**src/rtl/display_tx_queue_if.sv**
```systemverilog
// ---------------------------------------------------------------------------
// display_tx_queue_if
//   Bundles the CPU-side display-register signals and the terminal-side strobe
//   bus of the display transmit queue.
//
//   CPU side : cpu_wr, cpu_din, flush (into queue); dsp_busy, overflow,
//              q_level (out of queue)
//   Terminal : vga_address, vga_enable, vga_w_en, vga_din (out of queue)
//
//   master modport : the queue itself (drives status and terminal bus)
//   slave  modport : the surrounding system (CPU decode + terminal)
// ---------------------------------------------------------------------------
interface display_tx_queue_if #(
    parameter int DEPTH_LOG2 = 4
);
    logic                  cpu_wr;
    logic [7:0]            cpu_din;
    logic                  flush;
    logic                  dsp_busy;
    logic                  overflow;
    logic [DEPTH_LOG2:0]   q_level;
    logic                  vga_address;
    logic                  vga_enable;
    logic                  vga_w_en;
    logic [7:0]            vga_din;

    modport master (
        input  cpu_wr, cpu_din, flush,
        output dsp_busy, overflow, q_level,
        output vga_address, vga_enable, vga_w_en, vga_din
    );

    modport slave (
        output cpu_wr, cpu_din, flush,
        input  dsp_busy, overflow, q_level,
        input  vga_address, vga_enable, vga_w_en, vga_din
    );
endinterface

```
**src/rtl/display_tx_queue.sv**
```systemverilog
// ---------------------------------------------------------------------------
// display_tx_queue
//   Buffers characters written by the CPU to the display register and replays
//   them to the text terminal one at a time using its strobe handshake
//   (enable+w_en high for STROBE_CYCLES, low for RELEASE_CYCLES, then an
//   optional GAP_CYCLES idle pause). dsp_busy reports a full queue so software
//   can poll instead of losing characters.
//
//   Ports:
//     clk14 : system clock, single domain
//     rst   : synchronous active-high reset
//     bus   : display_tx_queue_if.master (CPU write/flush in, status and
//             terminal strobe bus out)
// ---------------------------------------------------------------------------
module display_tx_queue #(
    parameter int DEPTH_LOG2     = 4,
    parameter int STROBE_CYCLES  = 2,
    parameter int RELEASE_CYCLES = 2,
    parameter int GAP_CYCLES     = 0
) (
    input  logic                   clk14,
    input  logic                   rst,
    display_tx_queue_if.master     bus
);
    localparam int DEPTH  = 1 << DEPTH_LOG2;
    localparam int CNT_W  = DEPTH_LOG2 + 1;
    localparam int MAX_SR = (STROBE_CYCLES > RELEASE_CYCLES) ? STROBE_CYCLES : RELEASE_CYCLES;
    localparam int MAX_T  = (MAX_SR > GAP_CYCLES) ? MAX_SR : GAP_CYCLES;
    localparam int TW_RAW = $clog2(MAX_T + 1);
    localparam int TW     = (TW_RAW < 1) ? 1 : TW_RAW;

    localparam logic [CNT_W-1:0] FULL_CNT  = CNT_W'(DEPTH);
    localparam logic [TW-1:0]    T_STROBE  = TW'(STROBE_CYCLES - 1);
    localparam logic [TW-1:0]    T_RELEASE = TW'(RELEASE_CYCLES - 1);
    // Only loaded when GAP_CYCLES > 0; the guard keeps the constant in range.
    localparam logic [TW-1:0]    T_GAP     = TW'((GAP_CYCLES > 0) ? GAP_CYCLES - 1 : 0);

    typedef enum logic [1:0] {IDLE, STROBE, RELEASE, GAP} state_t;

    logic [7:0]            mem_q [DEPTH];
    logic [DEPTH_LOG2-1:0] wr_ptr_q, wr_ptr_d;
    logic [DEPTH_LOG2-1:0] rd_ptr_q, rd_ptr_d;
    logic [CNT_W-1:0]      count_q, count_d;
    logic                  overflow_q;

    state_t                state_q;
    logic [TW-1:0]         timer_q;
    logic                  addr_q;
    logic                  en_q;
    logic [7:0]            din_q;

    logic full, empty, pop, push;

    assign full  = (count_q == FULL_CNT);
    assign empty = (count_q == '0);
    // The FSM pops in IDLE; flush suppresses the pop so nothing leaves the
    // queue while it is being emptied.
    assign pop   = (state_q == IDLE) && !empty && !bus.flush;
    // A full queue still accepts a write when a slot frees in the same cycle.
    assign push  = bus.cpu_wr && !bus.flush && (!full || pop);

    always_comb begin
        wr_ptr_d = wr_ptr_q;
        rd_ptr_d = rd_ptr_q;
        count_d  = count_q;
        if (bus.flush) begin
            wr_ptr_d = '0;
            rd_ptr_d = '0;
            count_d  = '0;
        end else begin
            if (push) wr_ptr_d = wr_ptr_q + DEPTH_LOG2'(1);
            if (pop)  rd_ptr_d = rd_ptr_q + DEPTH_LOG2'(1);
            if (push && !pop)      count_d = count_q + CNT_W'(1);
            else if (!push && pop) count_d = count_q - CNT_W'(1);
        end
    end

    always_ff @(posedge clk14) begin
        if (push) mem_q[wr_ptr_q] <= bus.cpu_din;
    end

    always_ff @(posedge clk14) begin
        if (rst) begin
            wr_ptr_q   <= '0;
            rd_ptr_q   <= '0;
            count_q    <= '0;
            overflow_q <= 1'b0;
        end else begin
            wr_ptr_q <= wr_ptr_d;
            rd_ptr_q <= rd_ptr_d;
            count_q  <= count_d;
            if (bus.flush)
                overflow_q <= 1'b0;
            else if (bus.cpu_wr && full && !pop)
                overflow_q <= 1'b1;
        end
    end

    // Transfer FSM; every terminal-facing output is a register here.
    always_ff @(posedge clk14) begin
        if (rst) begin
            state_q <= IDLE;
            timer_q <= '0;
            addr_q  <= 1'b1;
            en_q    <= 1'b0;
            din_q   <= 8'h00;
        end else begin
            case (state_q)
                IDLE: begin
                    if (pop) begin
                        din_q   <= mem_q[rd_ptr_q];
                        addr_q  <= 1'b0;
                        en_q    <= 1'b1;
                        timer_q <= T_STROBE;
                        state_q <= STROBE;
                    end
                end
                STROBE: begin
                    // A flush cuts the strobe short so the terminal still sees
                    // a full release phase rather than a truncated handshake.
                    if (bus.flush || timer_q == '0) begin
                        en_q    <= 1'b0;
                        timer_q <= T_RELEASE;
                        state_q <= RELEASE;
                    end else begin
                        timer_q <= timer_q - TW'(1);
                    end
                end
                RELEASE: begin
                    if (timer_q == '0) begin
                        addr_q <= 1'b1;
                        if (GAP_CYCLES == 0) begin
                            state_q <= IDLE;
                        end else begin
                            timer_q <= T_GAP;
                            state_q <= GAP;
                        end
                    end else begin
                        timer_q <= timer_q - TW'(1);
                    end
                end
                GAP: begin
                    if (timer_q == '0) state_q <= IDLE;
                    else               timer_q <= timer_q - TW'(1);
                end
                default: state_q <= IDLE;
            endcase
        end
    end

    assign bus.dsp_busy    = full;
    assign bus.overflow    = overflow_q;
    assign bus.q_level     = count_q;
    assign bus.vga_address = addr_q;
    assign bus.vga_enable  = en_q;
    assign bus.vga_w_en    = en_q;
    assign bus.vga_din     = din_q;
endmodule

```
**src/flat_wrapper.sv**
```systemverilog
// flat-port wrapper written by rule: the top's interface ports become plain ports
module display_tx_queue_flat 
#(
    parameter int DEPTH_LOG2     = 4,
    parameter int STROBE_CYCLES  = 2,
    parameter int RELEASE_CYCLES = 2,
    parameter int GAP_CYCLES     = 0
)
  (clk14, rst, bus_cpu_wr, bus_cpu_din, bus_flush, bus_dsp_busy, bus_overflow, bus_q_level, bus_vga_address, bus_vga_enable, bus_vga_w_en, bus_vga_din);
  display_tx_queue_if #(.DEPTH_LOG2(DEPTH_LOG2)) bus_i ();
  input  logic clk14;
  input  logic rst;
  input wire logic [$bits(bus_i.cpu_wr)-1:0] bus_cpu_wr;
  input wire logic [$bits(bus_i.cpu_din)-1:0] bus_cpu_din;
  input wire logic [$bits(bus_i.flush)-1:0] bus_flush;
  output wire logic [$bits(bus_i.dsp_busy)-1:0] bus_dsp_busy;
  output wire logic [$bits(bus_i.overflow)-1:0] bus_overflow;
  output wire logic [$bits(bus_i.q_level)-1:0] bus_q_level;
  output wire logic [$bits(bus_i.vga_address)-1:0] bus_vga_address;
  output wire logic [$bits(bus_i.vga_enable)-1:0] bus_vga_enable;
  output wire logic [$bits(bus_i.vga_w_en)-1:0] bus_vga_w_en;
  output wire logic [$bits(bus_i.vga_din)-1:0] bus_vga_din;
  assign bus_i.cpu_wr = bus_cpu_wr;
  assign bus_i.cpu_din = bus_cpu_din;
  assign bus_i.flush = bus_flush;
  assign bus_dsp_busy = bus_i.dsp_busy;
  assign bus_overflow = bus_i.overflow;
  assign bus_q_level = bus_i.q_level;
  assign bus_vga_address = bus_i.vga_address;
  assign bus_vga_enable = bus_i.vga_enable;
  assign bus_vga_w_en = bus_i.vga_w_en;
  assign bus_vga_din = bus_i.vga_din;
  display_tx_queue #(.DEPTH_LOG2(DEPTH_LOG2), .STROBE_CYCLES(STROBE_CYCLES), .RELEASE_CYCLES(RELEASE_CYCLES), .GAP_CYCLES(GAP_CYCLES)) u_core (.clk14(clk14), .rst(rst), .bus(bus_i));
endmodule
```
**config.mk**
```make
export PLATFORM = ihp-sg13g2
export DESIGN_NAME = display_tx_queue_flat
export DESIGN_NICKNAME = d
export VERILOG_FILES = /design/src/rtl/display_tx_queue_if.sv /design/src/rtl/display_tx_queue.sv /design/src/flat_wrapper.sv
export SDC_FILE = /design/constraint.sdc
export NUM_CORES = 1
export LEC_CHECK = 0
export ABC_AREA = 1
export CAP_MARGIN = 20
export CORE_ASPECT_RATIO = 0.75
export CORE_MARGIN = 30
export CORE_UTILIZATION = 55
export DETAILED_ROUTE_END_ITERATION = 10
export DONT_BUFFER_PORTS = 1
export GPL_TIMING_DRIVEN = 0
export PLACE_DENSITY = 0.74
export SYNTH_ARGS = -nofsm -noshare
export SYNTH_HDL_FRONTEND = slang
export SYNTH_SLANG_ARGS = --single-unit
```
**constraint.sdc**
```tcl
create_clock -name clk14 -period 3.9 [get_ports clk14]
set_clock_uncertainty 0.1 [all_clocks]
set_input_delay 0.585 -clock clk14 [delete_from_list [all_inputs] [get_ports clk14]]
set_output_delay 0.585 -clock clk14 [all_outputs]
set_load 0.02 [all_outputs]
```
* Word-level counts from Yosys, hierarchy flattened *
Memories as Yosys holds them, arrays and structs flattened. A register that Yosys moved wholly into a read port is not among the register bits.
Cells that the tools add are included.

word-level totals
  bits in registers = 20
  memory bits (writable) = 128
  input port bits = 12
  output and inout bits = 18
  memories kept = 1

memory list
  memory        words  bits a word  read ports  clocked after memory_dff  write ports  RTL line                source
  u_core.mem_q  16     8            1           1                         1            display_tx_queue.sv:40  logic [7:0] mem_q [DEPTH];

operators by class
  $add $sub $neg = 5
  equality and inequality tests = 9
  muxes and demuxes = 17
  reduce and logical (&&, ||, !) cells = 28

operators by type and width
  cell                                                   number
  one-hot mux 2 bit (3 select lines)                     2
  2-to-1 mux 2 bit                                       5
  2-to-1 mux 5 bit                                       2
  AND reduction 3 bit                                    3
  adder 4 x 1 -> 4 bit, second input constant            2
  logical AND 1 bit                                      8
  inequality test 2 x 1 -> 1 bit, second input constant  4
  2-to-1 mux 1 bit                                       6
  nonzero test 2 bit                                     3
  adder 5 x 1 -> 5 bit, second input constant            1
  == test 5 bit, second input constant                   1
  zero test 1 bit                                        5
  zero test 5 bit                                        1
  subtractor 5 x 1 -> 5 bit, second input constant       1
  == test 2 bit, second input constant                   2
  zero test 2 bit                                        2
  one-hot mux 1 bit (2 select lines)                     2
  AND reduction 2 bit                                    2
  OR reduction 2 bit                                     2
  == test 2 x 1 -> 1 bit, second input constant          1
  logical OR 1 bit                                       2
  inequality test 2 bit, second input constant           1
  subtractor 2 x 1 -> 2 bit, second input constant       1

* Logic depth before layout (Yosys ltp) *
Gate-level depths: netlist of run 1.

  depth after elaboration = 10
  depth in mapped cells = 14
  gate-level depth less buffers = 14

* Least setup slack after synthesis of run 1 *
Ideal clock, no wire load.

  path kind = input -> register
  start point = in bus_flush
  end point = reg u_core.count_q[4] (netlist: u_core.bus.q_level[4])
  setup time = 0.118 ns
  arrival time = 1.467 ns
  data required time = 3.682 ns
  setup slack = 2.215 ns
  stages = 13
  cell sequence = inv_1 > nand3_1 > nand2_1 > nand2_1 > nor2_2 > inv_2 > nand2_2 > nand2_2 > o21ai_1 > nand2_2 > nand2_1 > nand2_1 > nor2b_2

on the way
  cells in the longest elaborated chain, start to end = 7

ends and longest elaborated chain
  element                              RTL line                                        source
  start, declared                      flat_wrapper.sv:15                              input wire logic [$bits(bus_i.flush)-1:0] bus_flush;
  zero test 1 bit                      display_tx_queue.sv:58, display_tx_queue.sv:60
  logical AND 1 bit                    display_tx_queue.sv:58                          assign pop = (state_q == IDLE) && !empty && !bus.flush;
  logical OR 1 bit                     display_tx_queue.sv:60                          assign push = bus.cpu_wr && !bus.flush && (!full || pop);
  logical AND 1 bit                    display_tx_queue.sv:60
  zero test 1 bit                      display_tx_queue.sv:74                          else if (!push && pop) count_d = count_q - CNT_W'(1);
  logical AND 1 bit                    display_tx_queue.sv:74
  nonzero test 2 bit (no source line)  n/a
  end signal, assigned                 display_tx_queue.sv:91                          count_q <= count_d;
  end, declared                        display_tx_queue.sv:43                          logic [CNT_W-1:0] count_q, count_d;

Parallel ways exist; a longest one is shown, timed or not.
A chain may end at the register's enable or synchronous reset.

==> results of run 1 <==
## final cells by class
type | count | area [um^2]
Sequential cell | 156 | 7642
Clock buffer | 49 | 1504
Tie cell | 156 | 1132
Fill cell | 1155 | 7352
Inverter | 37 | 210.5
Clock inverter | 4 | 21.77
Timing Repair Buffer | 49 | 355.6
Buffer | 59 | 513.5
Multi-Input combinational cell | 583 | 5082
## kinds of logic after synthesis
group	share of synthesized area
compound gates	0.1587
other cells	0.0005394
simple gates	0.2168
buf+inv	0.05380
xor+xnor	0.002158
flops	0.5680
## report_power, final
part           internal, mW  switching (mW)
Combinational        0.0692           0.143
Clock                  1.22           0.550
Sequential             2.25          0.0371
Total                  3.53           0.731
## flip-flops by register name (all words and copies together) (netlist names)
register                flops
u_core.bus.overflow         1
u_core.bus.q_level          5
u_core.bus.vga_address      1
u_core.bus.vga_din          8
u_core.bus.vga_enable       1
u_core.mem_q              128
u_core.rd_ptr_q             4
u_core.state_q              2
u_core.timer_q              2
u_core.wr_ptr_q             4
## routing by layer
metal	track usage	vias to the layer above
Metal1	-	3295
Metal2	0.1944	3018
Metal3	0.1545	218
Metal4	0.001643	14
Metal5	0.0009497	-
## metrics by stage
step,instances,hold slack [ns]
3_3_place_gp,991,0.1744
3_5_place_dp,1040,0.1791
6_report,1093,0.1853
2_1_floorplan,991,0.1619
5_1_grt,1093,0.1974
4_1_cts,1093,0.1876
## final timing paths
path | to | slack, ns | cells after the start
min reg2reg | u_core.mem_q[0][6]$_DFFE_PP_ | 0.19 | 2
min | u_core.mem_q[0][6]$_DFFE_PP_ | 0.19 | 2
max reg2reg | u_core.bus.vga_din[5]$_SDFFE_PP0P_ | 1.83 | 11
max | u_core.bus.vga_din[5]$_SDFFE_PP0P_ | 1.83 | 11
## layout by cell type, fill, tap and decap left out
| master | synthesis | routed |
|---|---|---|
| a221oi_1 | 9 | 9 |
| buf_1 | 33 | 82 |
| a21oi_1 | 60 | 60 |
| nor3_2 | 2 | 2 |
| inv_1 | 32 | 36 |
| o21ai_1 | 146 | 146 |
| nor2b_2 | 2 | 2 |
| and2_1 | 4 | 4 |
| dfrbpq_1 | 156 | 156 |
| nor2_2 | 5 | 5 |
| nand2b_1 | 52 | 52 |
| nand3_1 | 71 | 71 |
| nand2_1 | 160 | 160 |
| buf_16 | 0 | 16 |
| xnor2_1 | 2 | 2 |
| buf_4 | 7 | 7 |
| nand2_2 | 12 | 12 |
| buf_8 | 0 | 33 |
| tiehi | 1 | 156 |
| inv_2 | 5 | 5 |
| a22oi_1 | 10 | 10 |
| nor2b_1 | 5 | 5 |
| buf_2 | 19 | 19 |
| a21oi_2 | 1 | 1 |
| a21o_1 | 1 | 1 |
| nand4_1 | 1 | 1 |
| nor3_1 | 8 | 8 |
| nor2_1 | 32 | 32 |
## worst max-delay path, stage by stage (launching register included)
cell and delay (ns):
dfrbpq_1 0.19, buf_2 0.12, buf_1 0.24, nor2_1 0.16
buf_1 0.16, buf_1 0.23, a22oi_1 0.14, a21oi_1 0.12
nor3_1 0.24, nor3_1 0.09, a21oi_1 0.09, nor2_1 0.05
==> flow_summary.html, run 1 <==
<table>
<tr><th>Metric</th><th>Value</th></tr>
<tr><th colspan="2">Synth</th></tr>
<tr><td>Number of warnings reported in the yosys synthesis log</td><td>1</td></tr>
<tr><td>Number of instances in the synthesized netlist</td><td>836</td></tr>
<tr><td>Per-instance average area after synthesis</td><td>16.10 um^2</td></tr>
<tr><td>Portion of synthesized cell area occupied by the leading cell type</td><td>0.5680</td></tr>
<tr><td>Most frequent cell after synthesis</td><td>nand2_1</td></tr>
<tr><td>Part of the Yosys area used for sequential elements</td><td>0.5680</td></tr>
<tr><td>Leading register cell type out of synthesis</td><td>dfrbpq_1</td></tr>
<tr><td>Area of the mapped netlist</td><td>13460 um^2</td></tr>
<tr><td>Number of different library cells in the post-synthesis netlist</td><td>26</td></tr>
<tr><td>Most frequent cells after synthesis</td><td>nand2_1, dfrbpq_1, o21ai_1</td></tr>
<tr><td>Largest area contributor in the synthesized netlist</td><td>dfrbpq_1</td></tr>
<tr><td>Area contributors post-synth</td><td>dfrbpq_1, o21ai_1, nand2_1, nand3_1, a21oi_1</td></tr>
<tr><td>Synthesis-stage register bit count</td><td>156</td></tr>
<tr><th colspan="2">Routing</th></tr>
<tr><td>Post-route ant nets</td><td>0</td></tr>
<tr><td>Detailed-route wire length</td><td>31320 um</td></tr>
<tr><td>Initial drt markers</td><td>418</td></tr>
<tr><td>Wire length on Metal2</td><td>14560 um</td></tr>
<tr><td>Post-route DRC</td><td>0</td></tr>
<tr><td>Pre-antenna DRT Iters</td><td>4</td></tr>
<tr><td>Via total after detailed routing</td><td>6545</td></tr>
<tr><td>Post-detailed-route wirelength per cell</td><td>28.65 um</td></tr>
<tr><td>Top routing layer used</td><td>Metal5</td></tr>
<tr><td>Total Metal4 wirelength after detailed routing</td><td>1291 um</td></tr>
<tr><td>Metal3 WL</td><td>15200 um</td></tr>
<tr><td>Via density per instance</td><td>5.988</td></tr>
<tr><th colspan="2">Placement</th></tr>
<tr><td>Half-perimeter wire length after placement</td><td>23960 um</td></tr>
<tr><td>Setup WS pre-CTS</td><td>1.741 ns</td></tr>
<tr><td>Total placed instance area</td><td>14940 um^2</td></tr>
<tr><td>Port bufs</td><td>0</td></tr>
<tr><td>Final estimated routing congestion in global placement</td><td>0.5015</td></tr>
<tr><th colspan="2">Floorplan</th></tr>
<tr><td>Die Area</td><td>47030 um^2</td></tr>
<tr><td>Die height</td><td>195.5 um</td></tr>
<tr><td>Top-level port count</td><td>30</td></tr>
<tr><td>Width of the die</td><td>240.6 um</td></tr>
<tr><td>Row count</td><td>35</td></tr>
<tr><td>Area inside the core boundary</td><td>23810 um^2</td></tr>
<tr><td>Well Taps</td><td>0</td></tr>
<tr><td>Effective utilization at floorplan</td><td>0.5650</td></tr>
<tr><th colspan="2">Global route</th></tr>
<tr><td>Maximum number of pins on one net before global-route repair</td><td>17</td></tr>
<tr><td>Gr usage total</td><td>0.08697</td></tr>
<tr><td>Global-route wire length before repair</td><td>46410 um</td></tr>
<tr><td>Number of global-route vias before repair</td><td>6426</td></tr>
<tr><td>Total gr overflow</td><td>0</td></tr>
<tr><td>Number of antenna violations at the first check in global routing</td><td>0</td></tr>
<tr><th colspan="2">Timing</th></tr>
<tr><td>Transition at the pin with the smallest max-transition slack</td><td>0.4050 ns</td></tr>
<tr><td>Max-fanout violation count</td><td>1</td></tr>
<tr><td>Worst slew slack as a fraction of its limit</td><td>0.8385</td></tr>
<tr><td>Unrepaired setup endpoints after global routing</td><td>false</td></tr>
<tr><td>Setup Viol. Count Final</td><td>0</td></tr>
<tr><td>Final critical delay including setup and external delays</td><td>2.075 ns</td></tr>
<tr><td>Setup TNS</td><td>0 ns</td></tr>
<tr><td>Final hold violation count</td><td>0</td></tr>
<tr><td>Maximum operating frequency</td><td>482.0 MHz</td></tr>
<tr><td>Setup WS post-layout</td><td>1.825 ns</td></tr>
<tr><td>Final period util</td><td>0.5320</td></tr>
<tr><td>Final count of pins violating max slew</td><td>0</td></tr>
<tr><th colspan="2">Hold path</th></tr>
<tr><td>Tightest Hold Check Type</td><td>flop to flop</td></tr>
<tr><td>Start point of the worst hold path</td><td>u_core.mem_q[0][6]$_DFFE_PP_</td></tr>
<tr><th colspan="2">Layout</th></tr>
<tr><td>Synth-to-Final Area Change</td><td>22.34%</td></tr>
<tr><td>Final cell area excluding filler cells</td><td>16460 um^2</td></tr>
<tr><td>Final standard cell utilization of the core</td><td>0.6913</td></tr>
<tr><td>Count of antenna diodes in the layout</td><td>0</td></tr>
<tr><td>Final nets</td><td>1103</td></tr>
<tr><td>Fraction of layout instances using a drive strength above 1</td><td>0.09332</td></tr>
<tr><th colspan="2">Run</th></tr>
<tr><td>Number of maximum-capacitance constraint violations</td><td>0</td></tr>
<tr><th colspan="2">CTS</th></tr>
<tr><td>Clock tree from TritonCTS</td><td>built</td></tr>
<tr><td>Number of resized instances in the post-cts repair step</td><td>0</td></tr>
<tr><td>Number of hold buffers added after cts</td><td>0</td></tr>
<tr><td>Master cell of the clock root buffer</td><td>buf_8</td></tr>
<tr><td>Setup bufs post-CTS</td><td>0</td></tr>
<tr><td>Clock latency of the later-clocked register in the worst-skew pair</td><td>0.37 ns</td></tr>
<tr><td>H-tree lvl count</td><td>5</td></tr>
<tr><td>Sinks on Clock Net</td><td>156</td></tr>
<tr><td>Number of buffers added by the clock tree synthesis step</td><td>49</td></tr>
<tr><td>Bufs on Longest Clock Path</td><td>3</td></tr>
<tr><td>Clock transition at the register clock pins on the worst setup and hold paths after CTS</td><td>0.03 ns</td></tr>
<tr><th colspan="2">Critical path</th></tr>
<tr><td>Arrival time of the worst setup path</td><td>2.21 ns</td></tr>
<tr><td>Largest driver fanout on the critical path</td><td>8</td></tr>
<tr><td>Critical path data required time</td><td>4.04 ns</td></tr>
<tr><td>Worst setup path class</td><td>flop to flop</td></tr>
<tr><td>Launch point of the worst path</td><td>u_core.rd_ptr_q[0]$_SDFFE_PP0P_</td></tr>
<tr><td>Start of the worst register-to-register path</td><td>u_core.rd_ptr_q[0]$_SDFFE_PP0P_</td></tr>
<tr><td>Kind of start point of the critical path</td><td>flop</td></tr>
<tr><td>Category of the worst setup path capture point</td><td>flop</td></tr>
<tr><th colspan="2">Power</th></tr>
<tr><td>Overall power consumption</td><td>4.265 mW</td></tr>
<tr><td>Power density over the cells</td><td>259.1 nW/um^2</td></tr>
<tr><td>Worst VDD drop</td><td>4.597 mV</td></tr>
<tr><td>Standby leakage power</td><td>552.5 nW</td></tr>
<tr><th colspan="2">Run status</th></tr>
<tr><td>Violations in the final reports</td><td>max-fanout violations</td></tr>
<tr><td>Run status</td><td>finished with violations</td></tr>
</table>
(Power assumes the default switching activity.)
==> run 2: changes to the inputs <==
ABC_AREA = 0   (was 1)
clock period = 2.1 ns   (was 3.9 ns; I/O delays follow)
==> run 2 against run 1 <==
The run still ends with max-fanout violations unresolved; hold slack worse by 0.12 ns; critical path depth down 3; fmax up 6.1%; sequential power up 82%; largest cell class unchanged; clock power up 85%; die area up 2.4%; total power up 81%.
==> flow_summary.html, run 2 <==
<table>
<tr><th>Metric</th><th>Value</th></tr>
<tr><th colspan="2">Routing</th></tr>
<tr><td>Post-detailed-route wirelength per cell</td><td>33.12 um</td></tr>
<tr><td>Post-route ant nets</td><td>0</td></tr>
<tr><td>Initial drt markers</td><td>224</td></tr>
<tr><td>Total Metal4 wirelength after detailed routing</td><td>348 um</td></tr>
<tr><td>Via density per instance</td><td>6.133</td></tr>
<tr><td>Via total after detailed routing</td><td>4962</td></tr>
<tr><td>Pre-antenna DRT Iters</td><td>4</td></tr>
<tr><td>Wire length on Metal2</td><td>13360 um</td></tr>
<tr><td>Metal3 WL</td><td>13080 um</td></tr>
<tr><td>Post-route DRC</td><td>0</td></tr>
<tr><td>Detailed-route wire length</td><td>26800 um</td></tr>
<tr><th colspan="2">Synth</th></tr>
<tr><td>Synthesis-stage register bit count</td><td>156</td></tr>
<tr><td>Area contributors post-synth</td><td>dfrbpq_1, mux2_1, mux4_1, buf_8, a21oi_1</td></tr>
<tr><td>Portion of synthesized cell area occupied by the leading cell type</td><td>0.5500</td></tr>
<tr><td>Number of instances in the synthesized netlist</td><td>573</td></tr>
<tr><td>Part of the Yosys area used for sequential elements</td><td>0.5500</td></tr>
<tr><td>Most frequent cell after synthesis</td><td>dfrbpq_1</td></tr>
<tr><td>Largest area contributor in the synthesized netlist</td><td>dfrbpq_1</td></tr>
<tr><td>Area of the mapped netlist</td><td>13890 um^2</td></tr>
<tr><td>Per-instance average area after synthesis</td><td>24.25 um^2</td></tr>
<tr><td>Number of different library cells in the post-synthesis netlist</td><td>34</td></tr>
<tr><td>Most frequent cells after synthesis</td><td>dfrbpq_1, mux2_1, buf_1</td></tr>
<tr><td>Leading register cell type out of synthesis</td><td>dfrbpq_1</td></tr>
<tr><td>Number of warnings reported in the yosys synthesis log</td><td>1</td></tr>
<tr><th colspan="2">Layout</th></tr>
<tr><td>Register ranked first by flip-flop count</td><td>u_core.mem_q</td></tr>
<tr><td>Flip-flop count of the largest register, all copies and words added</td><td>128</td></tr>
<tr><td>Number of filler cells placed in the layout</td><td>1061</td></tr>
<tr><td>Count of antenna diodes in the layout</td><td>0</td></tr>
<tr><td>Synth-to-Final Area Change</td><td>20.59%</td></tr>
<tr><td>Top library cells by usage in the layout, fill and taps aside</td><td>dfrbpq_1, tiehi, mux2_1, buf_1, buf_8</td></tr>
<tr><td>Fraction of layout instances using a drive strength above 1</td><td>0.1137</td></tr>
<tr><td>Final nets</td><td>819</td></tr>
<tr><th colspan="2">Timing</th></tr>
<tr><td>Setup Viol. Count Final</td><td>0</td></tr>
<tr><td>Final hold violation count</td><td>0</td></tr>
<tr><td>Final count of pins violating max slew</td><td>0</td></tr>
<tr><td>Setup WS post-layout</td><td>0.1448 ns</td></tr>
<tr><td>Unrepaired setup endpoints after global routing</td><td>false</td></tr>
<tr><td>Final period util</td><td>0.9310</td></tr>
<tr><td>Max-fanout violation count</td><td>1</td></tr>
<tr><td>Final critical delay including setup and external delays</td><td>1.955 ns</td></tr>
<tr><td>Worst slew slack as a fraction of its limit</td><td>0.7831</td></tr>
<tr><td>Transition at the pin with the smallest max-transition slack</td><td>0.5438 ns</td></tr>
<tr><td>Final worst hold slack</td><td>0.06162 ns</td></tr>
<tr><td>Maximum operating frequency</td><td>511.5 MHz</td></tr>
<tr><th colspan="2">Power</th></tr>
<tr><td>Fraction of power consumed by the clock network</td><td>0.426</td></tr>
<tr><td>Power density over the cells</td><td>460.3 nW/um^2</td></tr>
<tr><td>Comb power frac</td><td>0.036</td></tr>
<tr><td>Net switching power</td><td>1.198 mW</td></tr>
<tr><td>Worst VDD drop</td><td>30.34 mV</td></tr>
<tr><td>Cell-internal power</td><td>6.514 mW</td></tr>
<tr><td>Net switching fraction of the power</td><td>0.1553</td></tr>
<tr><td>Standby leakage power</td><td>639.1 nW</td></tr>
<tr><td>Sequential fraction of design power</td><td>0.539</td></tr>
<tr><td>Overall power consumption</td><td>7.712 mW</td></tr>
<tr><th colspan="2">CTS</th></tr>
<tr><td>H-tree lvl count</td><td>5</td></tr>
<tr><td>Sinks on Clock Net</td><td>156</td></tr>
<tr><td>Clock tree from TritonCTS</td><td>built</td></tr>
<tr><td>Bufs on Longest Clock Path</td><td>3</td></tr>
<tr><td>Master cell of the clock root buffer</td><td>buf_8</td></tr>
<tr><td>Clock transition at the register clock pins on the worst setup and hold paths after CTS</td><td>0.03 ns</td></tr>
<tr><td>Number of buffers added by the clock tree synthesis step</td><td>49</td></tr>
<tr><td>Clock latency of the later-clocked register in the worst-skew pair</td><td>0.37 ns</td></tr>
<tr><th colspan="2">Floorplan</th></tr>
<tr><td>Top-level port count</td><td>30</td></tr>
<tr><td>Width of the die</td><td>243.5 um</td></tr>
<tr><td>Die height</td><td>197.7 um</td></tr>
<tr><td>Row count</td><td>36</td></tr>
<tr><td>Die Area</td><td>48130 um^2</td></tr>
<tr><td>Area inside the core boundary</td><td>24890 um^2</td></tr>
<tr><td>Effective utilization at floorplan</td><td>0.5583</td></tr>
<tr><td>Well Taps</td><td>0</td></tr>
<tr><th colspan="2">Global route</th></tr>
<tr><td>Gr usage total</td><td>0.07416</td></tr>
<tr><td>Global-route wire length before repair</td><td>39630 um</td></tr>
<tr><td>Total gr overflow</td><td>0</td></tr>
<tr><td>Number of antenna violations at the first check in global routing</td><td>0</td></tr>
<tr><td>Number of global-route vias before repair</td><td>5247</td></tr>
<tr><td>Maximum number of pins on one net before global-route repair</td><td>17</td></tr>
<tr><th colspan="2">Critical path</th></tr>
<tr><td>Largest driver fanout on the critical path</td><td>8</td></tr>
<tr><td>Critical path data required time</td><td>2.25 ns</td></tr>
<tr><td>Worst stage delay on the critical path</td><td>0.34 ns</td></tr>
<tr><td>Worst path cell trace</td><td>buf_2 &gt; buf_2 &gt; buf_2 &gt; buf_1 &gt; mux4_1 &gt; a22oi_1 &gt; a21o_1 &gt; a21oi_1</td></tr>
<tr><td>Kind of start point of the critical path</td><td>flop</td></tr>
<tr><td>Worst setup path class</td><td>flop to flop</td></tr>
<tr><td>Category of the worst setup path capture point</td><td>flop</td></tr>
<tr><td>Arrival time of the worst setup path</td><td>2.10 ns</td></tr>
<tr><td>Slowest stage cell, crit path</td><td>mux4_1</td></tr>
<tr><td>Cell mode on critical path</td><td>buf_2</td></tr>
<tr><th colspan="2">Placement</th></tr>
<tr><td>Half-perimeter wire length after placement</td><td>19150 um</td></tr>
<tr><td>Port bufs</td><td>0</td></tr>
<tr><td>Final estimated routing congestion in global placement</td><td>0.4773</td></tr>
<tr><td>Setup WS pre-CTS</td><td>-0.2091 ns</td></tr>
<tr><th colspan="2">Run status</th></tr>
<tr><td>Violations in the final reports</td><td>max-fanout violations</td></tr>
<tr><td>Run status</td><td>finished with violations</td></tr>
<tr><th colspan="2">Run</th></tr>
<tr><td>Number of maximum-capacitance constraint violations</td><td>0</td></tr>
<tr><th colspan="2">Hold path</th></tr>
<tr><td>Tightest Hold Check Type</td><td>primary input to flop</td></tr>
</table>
[run 2: cell types whose count changed after synthesis, sizes merged, moves of 6 or more]
cell	delta
nand2	-156
inv	-28
buf	+10
nand2b	-49
nor2	-19
a21oi	-32
nand3	-52
mux2	+133
a221oi	-7
a22oi	+7
nor4	+6
mux4	+32
o21ai	-137
a21o	+8
[run 2: per-stage QoR]
| stage | instance area (um^2) | setup TNS, ns | utilization | std cells |
|---|---|---|---|---|
| 2_1_floorplan | 15020 | 0 | - | 728 |
| 3_3_place_gp | 15020 | 0 | 0.6035 | 728 |
| 3_5_place_dp | 15210 | -1.151 | 0.6111 | 754 |
| 4_1_cts | 16740 | 0 | 0.6726 | 807 |
| 5_1_grt | 16760 | 0 | 0.6733 | 809 |
| 6_report | 16760 | 0 | 0.6733 | 809 |
[run 2: critical path, delay by kind of cell, from the launching register on]
| kind | cells | cell delay [ns] |
|---|---|---|
| flip-flops | 1 | 0.17 |
| AO/OA/AOI/OAI | 3 | 0.36 |
| multiplexers | 1 | 0.34 |
| buffers and inverters | 4 | 0.86 |
[run 2: cell families (layout without fill, tap and decap cells)]
| kind of cell | Yosys count | after routing | synth area share |
|---|---|---|---|
| AO/OA/AOI/OAI | 66 | 66 | 0.04840 |
| XOR/XNOR | 1 | 1 | 0.001045 |
| buffers and inverters | 78 | 159 | 0.06764 |
| flip-flops | 156 | 156 | 0.5500 |
| multiplexers | 165 | 165 | 0.2614 |
| other | 1 | 156 | 0.0005224 |
| AND/OR/NAND/NOR | 106 | 106 | 0.07091 |
[run 2: layer usage]
layer	vias to the layer above	part of all wire	global-route usage
Metal5	-	0.00052	0
Metal4	2	0.013	0
Metal3	83	0.49	0.1348
Metal2	2333	0.50	0.1642
Metal1	2544	-	-
[run 2: final timing paths]
| path | start | endpoint | slack [ns] | cells past startpoint |
|---|---|---|---|---|
| max | u_core.rd_ptr_q[1]$_SDFFE_PP0P_ | u_core.bus.vga_din[4]$_SDFFE_PP0P_ | 0.14 | 8 |
| min | rst | u_core.timer_q[0]$_SDFFE_PP0P_ | 0.06 | 2 |
| max reg2reg | u_core.rd_ptr_q[1]$_SDFFE_PP0P_ | u_core.bus.vga_din[4]$_SDFFE_PP0P_ | 0.14 | 8 |
| min reg2reg | u_core.mem_q[10][7]$_DFFE_PP_ | u_core.mem_q[10][7]$_DFFE_PP_ | 0.22 | 1 |
[run 2: layout make-up]
| class | count | area, um^2 | area share |
|---|---|---|---|
| Tie cell | 156 | 1132 | 0.06757 |
| Buffer | 69 | 889.1 | 0.05306 |
| Clock buffer | 49 | 1504 | 0.08977 |
| Inverter | 9 | 50.80 | 0.003032 |
| Sequential cell | 156 | 7642 | 0.4561 |
| Clock inverter | 4 | 21.77 | 0.001299 |
| Timing Repair Buffer | 28 | 210.5 | 0.01256 |
| Multi-Input combinational cell | 338 | 5305 | 0.3166 |
[run 2: power groups by stage]
| stage | clock network [mW] | logic, mW | registers [mW] |
|---|---|---|---|
| 6_report | 3.28 | 0.276 | 4.15 |
| 3_5_place_dp | 0 | 0.265 | 4.19 |
| 3_3_place_gp | 0 | 0.249 | 4.18 |
| 5_1_grt | 3.41 | 0.302 | 4.16 |
| 2_1_floorplan | 0 | 0.212 | 4.18 |
| 4_1_cts | 3.29 | 0.267 | 4.16 |
[run 2: repair_timing]
action / CTS / global route
pin swaps: 0 / 1
gates resized for setup: 2 / 2
setup buffers: 0 / 2
hold buffers: 0 / 0
setup endpoints to repair: 14 / 40
==> run 3: changes to the inputs <==
CTS_BUF_LIST = sg13g2_buf_4   (was default)
==> run 3 against run 2 <==
The flow still finishes with violations (max-fanout violations); sequential share of layout area up 2.3 points; first-iteration DRC count grew 6.7%; flip-flop and latch count unchanged; critical path depth unchanged; design area down 4.7%; routed wire length down 1.0%; register-to-register slack barely moved; sequential power about the same; final cell count stayed put; via count is the same; die area stayed put; critical endpoint unchanged; largest cell class unchanged.
==> flow_summary.html, run 3 (synthesis results as in run 2) <==
<table>
<tr><th>Metric</th><th>Value</th></tr>
<tr><th colspan="2">Timing</th></tr>
<tr><td>Setup Viol. Count Final</td><td>0</td></tr>
<tr><td>Worst slew slack as a fraction of its limit</td><td>0.7759</td></tr>
<tr><td>Final count of pins violating max slew</td><td>0</td></tr>
<tr><td>Transition at the pin with the smallest max-transition slack</td><td>0.5619 ns</td></tr>
<tr><td>Final critical delay including setup and external delays</td><td>1.949 ns</td></tr>
<tr><td>Final worst hold slack</td><td>0.03051 ns</td></tr>
<tr><td>Maximum operating frequency</td><td>513.0 MHz</td></tr>
<tr><td>Final hold violation count</td><td>0</td></tr>
<tr><td>Max-fanout violation count</td><td>1</td></tr>
<tr><td>Unrepaired setup endpoints after global routing</td><td>false</td></tr>
<tr><td>Final period util</td><td>0.9283</td></tr>
<tr><th colspan="2">Placement</th></tr>
<tr><td>Final estimated routing congestion in global placement</td><td>0.4773</td></tr>
<tr><td>Port bufs</td><td>0</td></tr>
<tr><td>Total placed instance area</td><td>15210 um^2</td></tr>
<tr><td>Half-perimeter wire length after placement</td><td>19150 um</td></tr>
<tr><td>Placed Cells</td><td>754</td></tr>
<tr><th colspan="2">Floorplan</th></tr>
<tr><td>Row count</td><td>36</td></tr>
<tr><td>Top-level port count</td><td>30</td></tr>
<tr><td>Effective utilization at floorplan</td><td>0.5583</td></tr>
<tr><td>Well Taps</td><td>0</td></tr>
<tr><td>Area inside the core boundary</td><td>24890 um^2</td></tr>
<tr><td>Die Area</td><td>48130 um^2</td></tr>
<tr><td>Die height</td><td>197.7 um</td></tr>
<tr><td>Width of the die</td><td>243.5 um</td></tr>
<tr><th colspan="2">Critical path</th></tr>
<tr><td>Arrival time of the worst setup path</td><td>2.12 ns</td></tr>
<tr><td>Largest driver fanout on the critical path</td><td>8</td></tr>
<tr><td>Kind of start point of the critical path</td><td>flop</td></tr>
<tr><td>Worst setup path class</td><td>flop to flop</td></tr>
<tr><td>Category of the worst setup path capture point</td><td>flop</td></tr>
<tr><td>Critical path data required time</td><td>2.27 ns</td></tr>
<tr><td>Worst reg2reg setup slack</td><td>0.15 ns</td></tr>
<tr><th colspan="2">CTS</th></tr>
<tr><td>Clock tree from TritonCTS</td><td>built</td></tr>
<tr><td>Master cell of the clock root buffer</td><td>buf_4</td></tr>
<tr><td>Clock latency of the later-clocked register in the worst-skew pair</td><td>0.40 ns</td></tr>
<tr><td>Sinks on Clock Net</td><td>156</td></tr>
<tr><td>Number of buffers added by the clock tree synthesis step</td><td>49</td></tr>
<tr><td>Bufs on Longest Clock Path</td><td>3</td></tr>
<tr><td>Clock transition at the register clock pins on the worst setup and hold paths after CTS</td><td>0.04 ns</td></tr>
<tr><td>Number of hold buffers added after cts</td><td>0</td></tr>
<tr><td>H-tree lvl count</td><td>5</td></tr>
<tr><th colspan="2">Routing</th></tr>
<tr><td>Via total after detailed routing</td><td>4962</td></tr>
<tr><td>Detailed-route wire length</td><td>26520 um</td></tr>
<tr><td>Via density per instance</td><td>6.133</td></tr>
<tr><td>Initial drt markers</td><td>239</td></tr>
<tr><td>Pre-antenna DRT Iters</td><td>4</td></tr>
<tr><td>Post-route ant nets</td><td>0</td></tr>
<tr><td>Post-detailed-route wirelength per cell</td><td>32.78 um</td></tr>
<tr><td>Post-route DRC</td><td>0</td></tr>
<tr><th colspan="2">Layout</th></tr>
<tr><td>Top library cells by usage in the layout, fill and taps aside</td><td>dfrbpq_1, tiehi, mux2_1, buf_4, buf_1</td></tr>
<tr><td>Flip-flop count of the largest register, all copies and words added</td><td>128</td></tr>
<tr><td>Synth-to-Final Area Change</td><td>14.89%</td></tr>
<tr><td>Final nets</td><td>819</td></tr>
<tr><td>Register ranked first by flip-flop count</td><td>u_core.mem_q</td></tr>
<tr><td>Final cell area excluding filler cells</td><td>15960 um^2</td></tr>
<tr><td>Count of placed standard cells in the final layout, fillers left out</td><td>809</td></tr>
<tr><td>Fraction of layout instances using a drive strength above 1</td><td>0.1137</td></tr>
<tr><td>Final standard cell utilization of the core</td><td>0.6414</td></tr>
<tr><td>Count of antenna diodes in the layout</td><td>0</td></tr>
<tr><th colspan="2">Global route</th></tr>
<tr><td>Total gr overflow</td><td>0</td></tr>
<tr><td>Global-route wire length before repair</td><td>39150 um</td></tr>
<tr><td>Maximum number of pins on one net before global-route repair</td><td>17</td></tr>
<tr><td>Gr usage total</td><td>0.07318</td></tr>
<tr><td>Number of global-route vias before repair</td><td>5245</td></tr>
<tr><td>Number of antenna violations at the first check in global routing</td><td>0</td></tr>
<tr><th colspan="2">Run status</th></tr>
<tr><td>Run status</td><td>finished with violations</td></tr>
<tr><td>Violations in the final reports</td><td>max-fanout violations</td></tr>
<tr><th colspan="2">Run</th></tr>
<tr><td>Number of maximum-capacitance constraint violations</td><td>0</td></tr>
<tr><th colspan="2">Power</th></tr>
<tr><td>Power density over the cells</td><td>376.9 nW/um^2</td></tr>
<tr><td>Standby leakage power</td><td>654.6 nW</td></tr>
<tr><td>Worst VDD drop</td><td>6.191 mV</td></tr>
<tr><td>Overall power consumption</td><td>6.017 mW</td></tr>
<tr><th colspan="2">Hold path</th></tr>
<tr><td>Tightest Hold Check Type</td><td>primary input to flop</td></tr>
</table>
run 3: cell types whose count changed in the layout (fill, tap and decap cells not counted):
cell / before / now
buf_8: 46 / 13
buf_4: 12 / 61
buf_16: 18 / 2
run 3: final cells by class:
type	instances	area [um^2]
inverter	9	50.80
fill	1148	8923
sequential	156	7642
clock buffer	49	711.2
timing repair buffer	28	210.5
multi-input combinational	338	5305
clock inverter	4	21.77
tie	156	1132
buffer	69	889.1
run 3: per-stage QoR:
| stage | TNS, ns | setup WS [ns] |
|---|---|---|
| 6_report | 0 | 0.1506 |
| 5_1_grt | 0 | 0.005143 |
| 4_1_cts | 0 | 0.03092 |
| 3_5_place_dp | -1.151 | -0.2091 |
| 3_3_place_gp | 0 | 0.4317 |
| 2_1_floorplan | 0 | 0.6923 |
run 3: timing repair:
| action | 4_1_cts | 5_1_grt |
|---|---|---|
| setup endpoints to repair | 14 | 49 |
| pin swaps | 0 | 1 |
| gates resized for setup | 3 | 1 |
| setup buffers | 0 | 2 |
| cloned | 0 | 0 |
run 3: per-layer routing:
layer   up-vias  GRT usage  wire length [um]
Metal4        4          0               581
Metal2     2318     0.1629             12950
Metal5        -          0                18
Metal3       97     0.1323             12970
Metal1     2543          -                 -
run 3: power breakdown:
group | switching, mW | total, mW | internal (mW)
Combinational | 0.146 | 0.275 | 0.129
Clock | 0.745 | 1.60 | 0.857
Sequential | 0.0323 | 4.14 | 4.11
run 3: path summary, 6_finish.rpt:
| kind | from | to | depth (start not counted) |
|---|---|---|---|
| max | u_core.rd_ptr_q[1]$_SDFFE_PP0P_ | u_core.bus.vga_din[4]$_SDFFE_PP0P_ | 8 |
| min | rst | u_core.timer_q[0]$_SDFFE_PP0P_ | 2 |
| max reg2reg | u_core.rd_ptr_q[1]$_SDFFE_PP0P_ | u_core.bus.vga_din[4]$_SDFFE_PP0P_ | 8 |
| min reg2reg | u_core.mem_q[10][7]$_DFFE_PP_ | u_core.mem_q[10][7]$_DFFE_PP_ | 1 |
run 3: critical path, stage by stage (launching register included):
cell	delay, ns
dfrbpq_1	0.17
buf_2	0.12
buf_2	0.26
buf_2	0.15
buf_1	0.32
mux4_1	0.34
a22oi_1	0.10
a21o_1	0.18
a21oi_1	0.08
